==> config.mk <==
export PLATFORM = ihp-sg13g2
export DESIGN_NAME = tt_um_reuel_pandher_lut_circuit
export DESIGN_NICKNAME = d
export VERILOG_FILES = /design/src/rtl/tt_lut_pkg.sv /design/src/rtl/tt_lut_cfg_if.sv /design/src/rtl/lut_cfg_loader.sv /design/src/rtl/tt_um_reuel_pandher_lut_circuit.sv
export SDC_FILE = /design/constraint.sdc
export NUM_CORES = 1
export LEC_CHECK = 0
export ABC_AREA = 1
export ABC_CLOCK_PERIOD_IN_PS = 3100
export BUFFER_PORTS_ARGS = -buffer_cell sg13g2_buf_2
export CORE_MARGIN = 25
export CORE_UTILIZATION = 50
export CTS_CLUSTER_SIZE = 8
export DETAILED_ROUTE_END_ITERATION = 8
export PLACE_DENSITY = 0.74
export RECOVER_POWER = 100
export SLEW_MARGIN = 40
export SYNTH_ARGS = -nofsm -noshare
export SYNTH_HDL_FRONTEND = slang
export SYNTH_SLANG_ARGS = --single-unit
==> constraint.sdc <==
create_clock -name clk -period 3.1 [get_ports clk]
set_input_delay 0.465 -clock clk [delete_from_list [all_inputs] [get_ports clk]]
set_output_delay 0.465 -clock clk [all_outputs]
set_load 0.005 [all_outputs]
==> src/rtl/tt_lut_pkg.sv <==
// Shared constants for the programmable LUT circuit: config FSM encoding,
// legacy truth tables and ui_in bit positions.
package tt_lut_pkg;

    typedef logic [1:0] cfg_state_t;

    localparam cfg_state_t ST_IDLE   = 2'd0;
    localparam cfg_state_t ST_SHIFT  = 2'd1;
    localparam cfg_state_t ST_COMMIT = 2'd2;

    // out0 = (A&B)|~C and out1 = ~C, indexed by {C,B,A}
    localparam logic [7:0] TT_LEGACY_X = 8'h8F;
    localparam logic [7:0] TT_LEGACY_Y = 8'h0F;

    localparam int UI_A        = 0;
    localparam int UI_B        = 1;
    localparam int UI_C        = 2;
    localparam int UI_CFG_EN   = 3;
    localparam int UI_CFG_DATA = 4;
    localparam int UI_CFG_CLK  = 5;
    localparam int UI_HOLD     = 6;
    localparam int UI_UNUSED   = 7;

    function automatic logic lut_eval(input logic [7:0] tt, input logic [2:0] idx);
        return tt[idx];
    endfunction

endpackage

==> src/rtl/tt_lut_cfg_if.sv <==
// Link between the top (synchronised config pins in, table image out) and
// the serial config loader.
interface lut_cfg_if #(
    parameter int NUM_LUT = 2
);
    logic                 cfg_en;
    logic                 cfg_data;
    logic                 cfg_clk;
    logic                 commit;
    logic                 busy;
    logic                 error;
    logic [NUM_LUT*8-1:0] sr;

    modport master (
        output cfg_en, cfg_data, cfg_clk,
        input  commit, busy, error, sr
    );

    modport slave (
        input  cfg_en, cfg_data, cfg_clk,
        output commit, busy, error, sr
    );
endinterface

==> src/rtl/lut_cfg_loader.sv <==
// Serial truth-table loader: edge detect on the synchronised pins, shift
// register with saturating bit count, and the commit/error decision.
//   state  | meaning
//   IDLE   | waiting for cfg_en to rise
//   SHIFT  | shifting one bit per cfg_clk rise while cfg_en is high
//   COMMIT | one cycle, top copies sr into the table registers
module lut_cfg_loader
    import tt_lut_pkg::*;
#(
    parameter int NUM_LUT = 2
) (
    input  logic      clk,
    input  logic      rst_n,
    lut_cfg_if.slave  bus
);

    localparam int W  = NUM_LUT * 8;
    localparam int CW = $clog2(W + 2);
    localparam logic [CW-1:0] CNT_FULL = CW'(W);
    localparam logic [CW-1:0] CNT_SAT  = CW'(W + 1);

    cfg_state_t    state;
    logic [CW-1:0] cnt;
    logic [W-1:0]  sr;
    logic          error;
    logic          en_d;
    logic          clk_d;
    logic          en_rise;
    logic          en_fall;
    logic          clk_rise;

    assign en_rise  =  bus.cfg_en  & ~en_d;
    assign en_fall  = ~bus.cfg_en  &  en_d;
    assign clk_rise =  bus.cfg_clk & ~clk_d;

    always_ff @(posedge clk or negedge rst_n) begin
        if (!rst_n) begin
            state <= ST_IDLE;
            cnt   <= '0;
            sr    <= '0;
            error <= 1'b0;
            en_d  <= 1'b0;
            clk_d <= 1'b0;
        end else begin
            en_d  <= bus.cfg_en;
            clk_d <= bus.cfg_clk;
            case (state)
                ST_IDLE: begin
                    if (en_rise) begin
                        state <= ST_SHIFT;
                        cnt   <= '0;
                        error <= 1'b0;
                    end
                end
                ST_SHIFT: begin
                    // a cfg_clk rise coinciding with the fall is dropped
                    if (en_fall) begin
                        if (cnt == CNT_FULL) begin
                            state <= ST_COMMIT;
                        end else begin
                            state <= ST_IDLE;
                            error <= 1'b1;
                        end
                    end else if (clk_rise && bus.cfg_en) begin
                        sr <= {sr[W-2:0], bus.cfg_data};
                        if (cnt != CNT_SAT) cnt <= cnt + 1'b1;
                    end
                end
                ST_COMMIT: state <= ST_IDLE;
                default:   state <= ST_IDLE;
            endcase
        end
    end

    assign bus.commit = (state == ST_COMMIT);
    assign bus.busy   = (state != ST_IDLE);
    assign bus.error  = error;
    assign bus.sr     = sr;

endmodule

==> src/rtl/tt_um_reuel_pandher_lut_circuit.sv <==
// Tiny Tapeout top: NUM_LUT run-time programmable 3-input LUTs on shared
// synchronised inputs, with registered outputs and an out0 transition counter.
module tt_um_reuel_pandher_lut_circuit
    import tt_lut_pkg::*;
#(
    parameter int                   NUM_LUT    = 2,
    parameter logic [NUM_LUT*8-1:0] TT_DEFAULT = {TT_LEGACY_Y, TT_LEGACY_X},
    parameter int                   SYNC_STG   = 2
) (
    input  logic       clk,
    input  logic       rst_n,
    input  logic       ena,
    input  logic [7:0] ui_in,
    output logic [7:0] uo_out,
    input  logic [7:0] uio_in,
    output logic [7:0] uio_out,
    output logic [7:0] uio_oe
);

    logic [SYNC_STG*7-1:0] sync_q;
    logic [6:0]            s;
    logic [2:0]            idx;
    logic [NUM_LUT*8-1:0]  tables;
    logic [NUM_LUT-1:0]    lut_q;
    logic [NUM_LUT-1:0]    lut_next;
    logic [7:0]            trans_cnt;

    lut_cfg_if #(.NUM_LUT(NUM_LUT)) cfg_bus ();

    always_ff @(posedge clk or negedge rst_n) begin
        if (!rst_n) sync_q <= '0;
        else        sync_q <= {sync_q[(SYNC_STG-1)*7-1:0], ui_in[6:0]};
    end

    assign s   = sync_q[SYNC_STG*7-1 -: 7];
    assign idx = {s[UI_C], s[UI_B], s[UI_A]};

    assign cfg_bus.cfg_en   = s[UI_CFG_EN];
    assign cfg_bus.cfg_data = s[UI_CFG_DATA];
    assign cfg_bus.cfg_clk  = s[UI_CFG_CLK];

    lut_cfg_loader #(.NUM_LUT(NUM_LUT)) u_loader (
        .clk   (clk),
        .rst_n (rst_n),
        .bus   (cfg_bus)
    );

    // sr byte k is already aligned with LUT k, so the image copies whole
    always_ff @(posedge clk or negedge rst_n) begin
        if (!rst_n)              tables <= TT_DEFAULT;
        else if (cfg_bus.commit) tables <= cfg_bus.sr;
    end

    always_comb begin
        lut_next = '0;
        for (int k = 0; k < NUM_LUT; k++) begin
            lut_next[k] = lut_eval(tables[k*8 +: 8], idx);
        end
    end

    always_ff @(posedge clk or negedge rst_n) begin
        if (!rst_n) begin
            lut_q     <= '0;
            trans_cnt <= '0;
        end else if (!s[UI_HOLD]) begin
            lut_q <= lut_next;
            if (lut_next[0] != lut_q[0]) trans_cnt <= trans_cnt + 8'd1;
        end
    end

    always_comb begin
        uo_out              = '0;
        uo_out[NUM_LUT-1:0] = lut_q;
        uo_out[6]           = cfg_bus.busy;
        uo_out[7]           = cfg_bus.error;
    end

    assign uio_out = trans_cnt;
    assign uio_oe  = 8'hFF;

    logic _unused;
    assign _unused = &{ena, uio_in, ui_in[UI_UNUSED], 1'b0};

endmodule

==> summary.md, run 1 <==
| Metric | Value |
|---|---|
| Num rows | 26 |
| Final hold vios | 0 |
| Critical Path AT | 1710 ps |
| Min Hold Slack | 194 ps |
| RSZ-0062 raised after global routing | false |
| Yosys top cell area share | 63.6% |
| # Taps | 0 |
| Via/cell ratio | 5.41 |
| Cell mode on critical path | buf_1 |
| Share of cells above drive strength 1 | 7.04% |
| Flops & latches, synth | 66 |
| Latest clock arrival within the worst-skew pair | 330 ps |
| WL final | 6930 um |
| Placed cell area | 5300 um2 |
| YS warnings | 1 |
| PostCTS Resize Cnt | 0 |
| Hold WC Path Type | reg -> reg |
| Required @ worst endpoint | 3310 ps |
| Critical Setup Path Class | reg -> reg |
| Final setup violation count | 0 |
| Crit. End Element | flip-flop |
| Crit-path max cell delay | 380 ps |
| Fin crit share | 48.2% |
| Worst slack at placement | 1690 ps |
| WL/cell | 20.3 um |
| Drc violations | 0 |
| Setup WS post-layout | 1610 ps |
| Starting DRT DRC Count | 92 |
| Pwr dens | 396 nW/um2 |
| Worst-path clk slew | 30 ps |
| Setup_tns | 0 ps |
| DP HPWL | 5060 um |
| Largest net degree at the start of global routing | 17 |
| CTS Hold Bufs | 0 |
| CTS Sinks | 66 |
| DRT Pass-1 Iters | 4 |
| Post-route cell area | 5720 um2 |
| Worst path slowest cell | nor3_1 |
| CTS tree | done |
| Leading area contributor after synthesis | dfrbpq_1 |
| Crit start category | flip-flop |
| Failing checks | fanout limit |
| Initial antenna violation count | 0 |
| Max-slew violations | 0 |
| Final min period | 1500 ps |
| Reg2reg path depth | 5 |
| Post-synth cell types | 24 |
| Area of the core | 9860 um2 |
| Least-Margin Pin Slew | 422 ps |
| Die Area | 22800 um2 |
| Largest cells by area after synthesis | dfrbpq_1 64%, nand2_1 9.6%, o21ai_1 5.7% |
| Mapped Cells | 284 |
| CP Cell Sequence | nand2b_1 -> nor3_1 -> buf_1 -> buf_1 -> mux2_1 |
| First-pass GRT wire length | 11400 um |
| Gpl congestion | 0.461 |
| Die W | 151 um |
| Max rail drop VDD | 3770 uV |
| CP Max Fanout | 8 |
| Root Driver | buf_4 |
| Nets | 348 |
| Avg Inst Size Synth | 17.9 um2 |
| MaxCap Viol Count | 0 |
| Hold path cells | 0 |
| All-layer global routing usage | 4.65% |
| Total CTS buffers | 17 |
| Inserted Diodes | 0 |
| Highest clock rate | 669 MHz |
| Initial Util | 51.6% |
| Part of the Yosys area used for sequential elements | 63.6% |
| Max-fanout violation count | 1 |
| Worst Skew | 3.69 ps |
| Top-Level Pins | 43 |
| CTS H-tree depth | 4 |
| Setup bufs post-CTS | 0 |
| Via Count | 1844 |
| Grt ovf | 0 |
| Number of global-route vias before repair | 1905 |
| Die Y | 151 um |
| Leakage | 291 nW |
| Antenna-violating nets left | 0 |
| Clock buffer depth | 2 |
| Status | complete, but fails checks |
| Area grow syn2layout | 12.5% |
| Main synth FF type | dfrbpq_1 |
| Relative slew slack | 83.2% |
| Layout filler cell count | 509 |
| Post-synthesis cell area | 5090 um2 |
| I/O Buffers | 20 |
==> path summary, 6_finish.rpt <==
kind	from	end	slack [ps]
hold reg to reg	sync_q[4]	sync_q[11]	190
setup reg to reg	u_loader.state[1]	u_loader.bus.sr[11]	1610
max in group asynchronous	rst_n	tables[7]	2000
setup / recovery	u_loader.state[1]	u_loader.bus.sr[11]	1610
hold / removal	sync_q[4]	sync_q[11]	190
min in group asynchronous	rst_n	sync_q[3]	390
==> cell families (layout without fill, tap and decap cells) <==
family,after synthesis,after routing,share of synthesized area [%]
AO/OA/AOI/OAI,45,45,8.10
XOR/XNOR,6,6,1.71
buffers and inverters,49,96,6.31
flip-flops,66,66,63.6
multiplexers,8,8,2.85
other,2,12,0.285
AND/OR/NAND/NOR,108,108,17.2
==> critical path, delay by kind of cell, from the launching register on <==
family                 cells  cell delay, ps
DFF                        1             190
muxes                      1             180
and+or+nand+nor            2             560
buffers and inverters      2             440
==> routing by layer <==
layer   vias up  wire length [um]  GRT usage [%]  part of all wire, %
Metal5        -                 0              0                    0
Metal4        0                72         0.0206                  1.0
Metal3       24              3010           7.32                   43
Metal2      770              3850           11.8                   56
Metal1     1050                 -              -                    -
==> cell usage after synthesis, types with 2 or more instances <==
master / number
a21oi_1: 11
a22oi_1: 2
buf_1: 20
buf_2: 2
dfrbpq_1: 66
inv_1: 25
mux2_1: 8
nand2_1: 67
nand2_2: 3
nand2b_1: 5
nand3_1: 19
nand4_1: 2
nor2_1: 4
nor2b_1: 5
o21ai_1: 32
xnor2_1: 3
xor2_1: 3
==> power by group <==
group	internal, mW	total (mW)	switching (mW)
registers	1.33	1.40	0.0613
logic	0.101	0.221	0.119
clock network	0.402	0.647	0.244
==> sequential cells by signal, summed over array words and instances (netlist names) <==
signal	cells
u_loader.en_d	1
u_loader.bus.error	1
u_loader.cnt	5
u_loader.state	2
tables	16
sync_q	14
uio_out	8
u_loader.clk_d	1
lut_q	2
u_loader.bus.sr	16
==> cell type report <==
class / instances / area (um2) / share of cell area [%]
flip-flops and latches: 66 / 3230 / 56.5
tie cells: 12 / 87.1 / 1.52
clock inverters: 14 / 76.2 / 1.33
repair buffers: 39 / 294 / 5.14
clock buffers: 17 / 392 / 6.85
multi-input cells: 167 / 1500 / 26.2
inverters: 26 / 142 / 2.47
==> metrics by stage <==
stage / power [mW] / instances / utilization (%)
2_1_floorplan: 1.56 / 294 / -
3_3_place_gp: 1.63 / 310 / 53.8
3_5_place_dp: 1.64 / 310 / 53.8
4_1_cts: 2.29 / 341 / 58.5
5_1_grt: 2.37 / 341 / 58.0
6_report: 2.26 / 341 / 58.0
==> placed cells by master, fill, tap and decap left out, types with 2 or more instances in the layout <==
cell      synthesis  layout
a22oi_1           2       2
mux2_1            8       8
nand3_1          19      19
tiehi             1       8
xor2_1            3       3
nor3_1            1       2
nor2_1            4       4
buf_1            20      33
dfrbpq_1         66      66
o21ai_1          32      32
buf_8             0      16
a21oi_1          11      11
buf_2             2       6
nand2b_1          5       6
nand4_1           2       2
nor2b_1           5       5
xnor2_1           3       3
nand2_1          67      69
inv_1            25      40
tielo             1       4
Note: power is estimated with default switching activity, not from simulation.
==> run 2, diff against run 1 <==
--- a/config.mk
+++ b/config.mk
@@ -6,7 +6,7 @@
 export NUM_CORES = 1
 export LEC_CHECK = 0
 export ABC_AREA = 1
-export ABC_CLOCK_PERIOD_IN_PS = 3100
+export ABC_CLOCK_PERIOD_IN_PS = 1390
 export BUFFER_PORTS_ARGS = -buffer_cell sg13g2_buf_2
 export CORE_MARGIN = 25
 export CORE_UTILIZATION = 50
==> constraint.sdc (replaced) <==
create_clock -name clk -period 1.39 [get_ports clk]
set_input_delay 0.2085 -clock clk [delete_from_list [all_inputs] [get_ports clk]]
set_output_delay 0.2085 -clock clk [all_outputs]
set_load 0.005 [all_outputs]
==> run 2 against run 1 <==
The run still ends with fanout limit unresolved. Via count increased by 1.9%. Die area unchanged. Global-route usage about the same. Power grew 120%. Count of clock-buffer cells in the layout stayed put. Cell area is 2.9% higher. Cell count is 3.5% higher. Largest cell class unchanged. Critical path type unchanged. Worst hold slack worse by 16 ps. First-iteration DRC count shrank 33%. Wire length is 1.9% higher. Critical endpoint is now uio_out[3]. Combinational power rose by 130%. Sequential power rose by 120%.
==> summary.md, run 2 (synthesized netlist as in run 1, its figures left out) <==
| Metric | Value |
|---|---|
| Status | complete, but fails checks |
| Failing checks | fanout limit |
| WL final | 7060 um |
| Leakage | 281 nW |
| Layout filler cell count | 511 |
| Final min period | 1220 ps |
| FF-to-FF Start | sync_q[9] |
| Crit start category | flip-flop |
| MaxCap Viol Count | 0 |
| Fin crit share | 88.0% |
| Area of the multi-input gates | 1510 um2 |
| CP Cell Sequence | inv_2 -> nand2_1 -> nand3_1 -> nand3_1 -> nand2_1 -> nand2_1 -> nand3_1 -> buf_1 -> nand2_1 -> nand2_1 |
| Worst path slowest cell | dfrbpq_1 |
| Via Count | 1879 |
| Clock buffer depth | 2 |
| Gpl congestion | 0.467 |
| Number of global-route vias before repair | 1972 |
| Crit-path max cell delay | 240 ps |
| Die Y | 151 um |
| Metal3 Use GR | 7.32% |
| Hold WC Path Type | in -> async |
| Largest net degree at the start of global routing | 17 |
| Pwr dens | 856 nW/um2 |
| DP HPWL | 5220 um |
| Worst-path clk slew | 30 ps |
| Crit. End Element | flip-flop |
| Least-Margin Pin Slew | 217 ps |
| Starting DRT DRC Count | 62 |
| Latest clock arrival within the worst-skew pair | 320 ps |
| Initial Util | 51.6% |
| CTS tree | done |
| All-layer global routing usage | 4.68% |
| First-pass GRT wire length | 11800 um |
| Total CTS buffers | 17 |
| Num rows | 26 |
| Grt ovf | 0 |
| RSZ-0062 raised after global routing | false |
| Cell mode on critical path | nand2_1 |
| Drc violations | 0 |
| Highest clock rate | 818 MHz |
| Max rail drop VDD | 7420 uV |
| Relative slew slack | 91.3% |
| Nets | 360 |
| Required @ worst endpoint | 1600 ps |
| GR peak layer | Metal2 |
| Via/cell ratio | 5.32 |
| Max-fanout violation count | 1 |
| Metal2 GRT Util | 11.9% |
| Die Area | 22800 um2 |
| I/O Buffers | 20 |
| Dpl cells | 315 |
| Top-Level Pins | 43 |
| Setup bufs post-CTS | 0 |
| Root Driver | buf_4 |
| CTS Hold Bufs | 7 |
| Most common cell after layout, fill and taps aside | nand2_1 |
| Max-slew violations | 0 |
| PostCTS Resize Cnt | 0 |
| Setup_tns | 0 ps |
| Critical Path AT | 1430 ps |
| Metal4 GRT Util | 0% |
| Tot Pwr | 5.04 mW |
| DRT Pass-1 Iters | 4 |
| Reg area | 3230 um2 |
| Area grow syn2layout | 15.8% |
| Antenna-violating nets left | 0 |
| Final hold vios | 0 |
| CTS Sinks | 66 |
| CP Max Fanout | 8 |
| Worst Skew | 3.83 ps |
| Final setup violation count | 0 |
| CP Launch Point | sync_q[9] |
| Commonest cells after routing, fill and taps aside | 68 x nand2_1, 66 x dfrbpq_1, 39 x inv_1, 36 x buf_1, 32 x o21ai_1 |
| Regs by FF count | tables: 16 flops, u_loader.bus.sr: 16 flops, sync_q: 14 flops |
| Die W | 151 um |
| Area of the core | 9860 um2 |
| WL/cell | 20.0 um |
| Final Non-Filler Cells | 353 |
| CTS H-tree depth | 4 |
| Share of cells above drive strength 1 | 8.22% |
| Initial antenna violation count | 0 |
| # Taps | 0 |
| Inserted Diodes | 0 |
| Critical Setup Path Class | reg -> reg |
[run 2: per-stage QoR]
stage / setup WS [ps] / util [%] / hold slack (ps) / instance area [um2]
global route: 35.6 / 59.7 / 194 / 5890
global placement: 239 / 54.3 / 184 / 5360
detailed placement: 199 / 54.3 / 185 / 5360
floorplan: 389 / - / 184 / 5160
CTS: 196 / 60.2 / 114 / 5940
finish: 167 / 59.7 / 178 / 5890
[run 2: per-layer routing]
metal,up-vias,wire length [um]
Metal5,-,0
Metal3,16,2980
Metal2,790,4020
Metal4,0,58
Metal1,1073,-
[run 2: critical path, delay by kind of cell, from the launching register on]
family | cells | cell delay, ps
simple gates | 8 | 610
buf+inv | 2 | 250
flops | 1 | 240
[run 2: power by group]
group | internal (mW) | total, mW | switching [mW]
registers | 2.98 | 3.12 | 0.140
clock network | 0.895 | 1.42 | 0.528
logic | 0.241 | 0.499 | 0.259
[run 2: area by class of cell]
cell class              count  area share (%)
flip-flops and latches     66            54.9
multi-input cells         167            25.6
clock buffers              17            6.66
clock inverters            14            1.29
tie cells                  12            1.48
inverters                  26            2.43
repair buffers             51            7.61
[run 2: path summary, 6_finish.rpt]
| kind | end | slack (ps) | cells after the start |
|---|---|---|---|
| hold / removal | u_loader.bus.sr[1] | 180 | 1 |
| setup / recovery | uio_out[3] | 170 | 10 |
| min in group clk | sync_q[13] | 190 | 0 |
| max in group asynchronous | sync_q[7] | 700 | 3 |
| hold reg to reg | sync_q[13] | 190 | 0 |
| setup reg to reg | uio_out[3] | 170 | 10 |
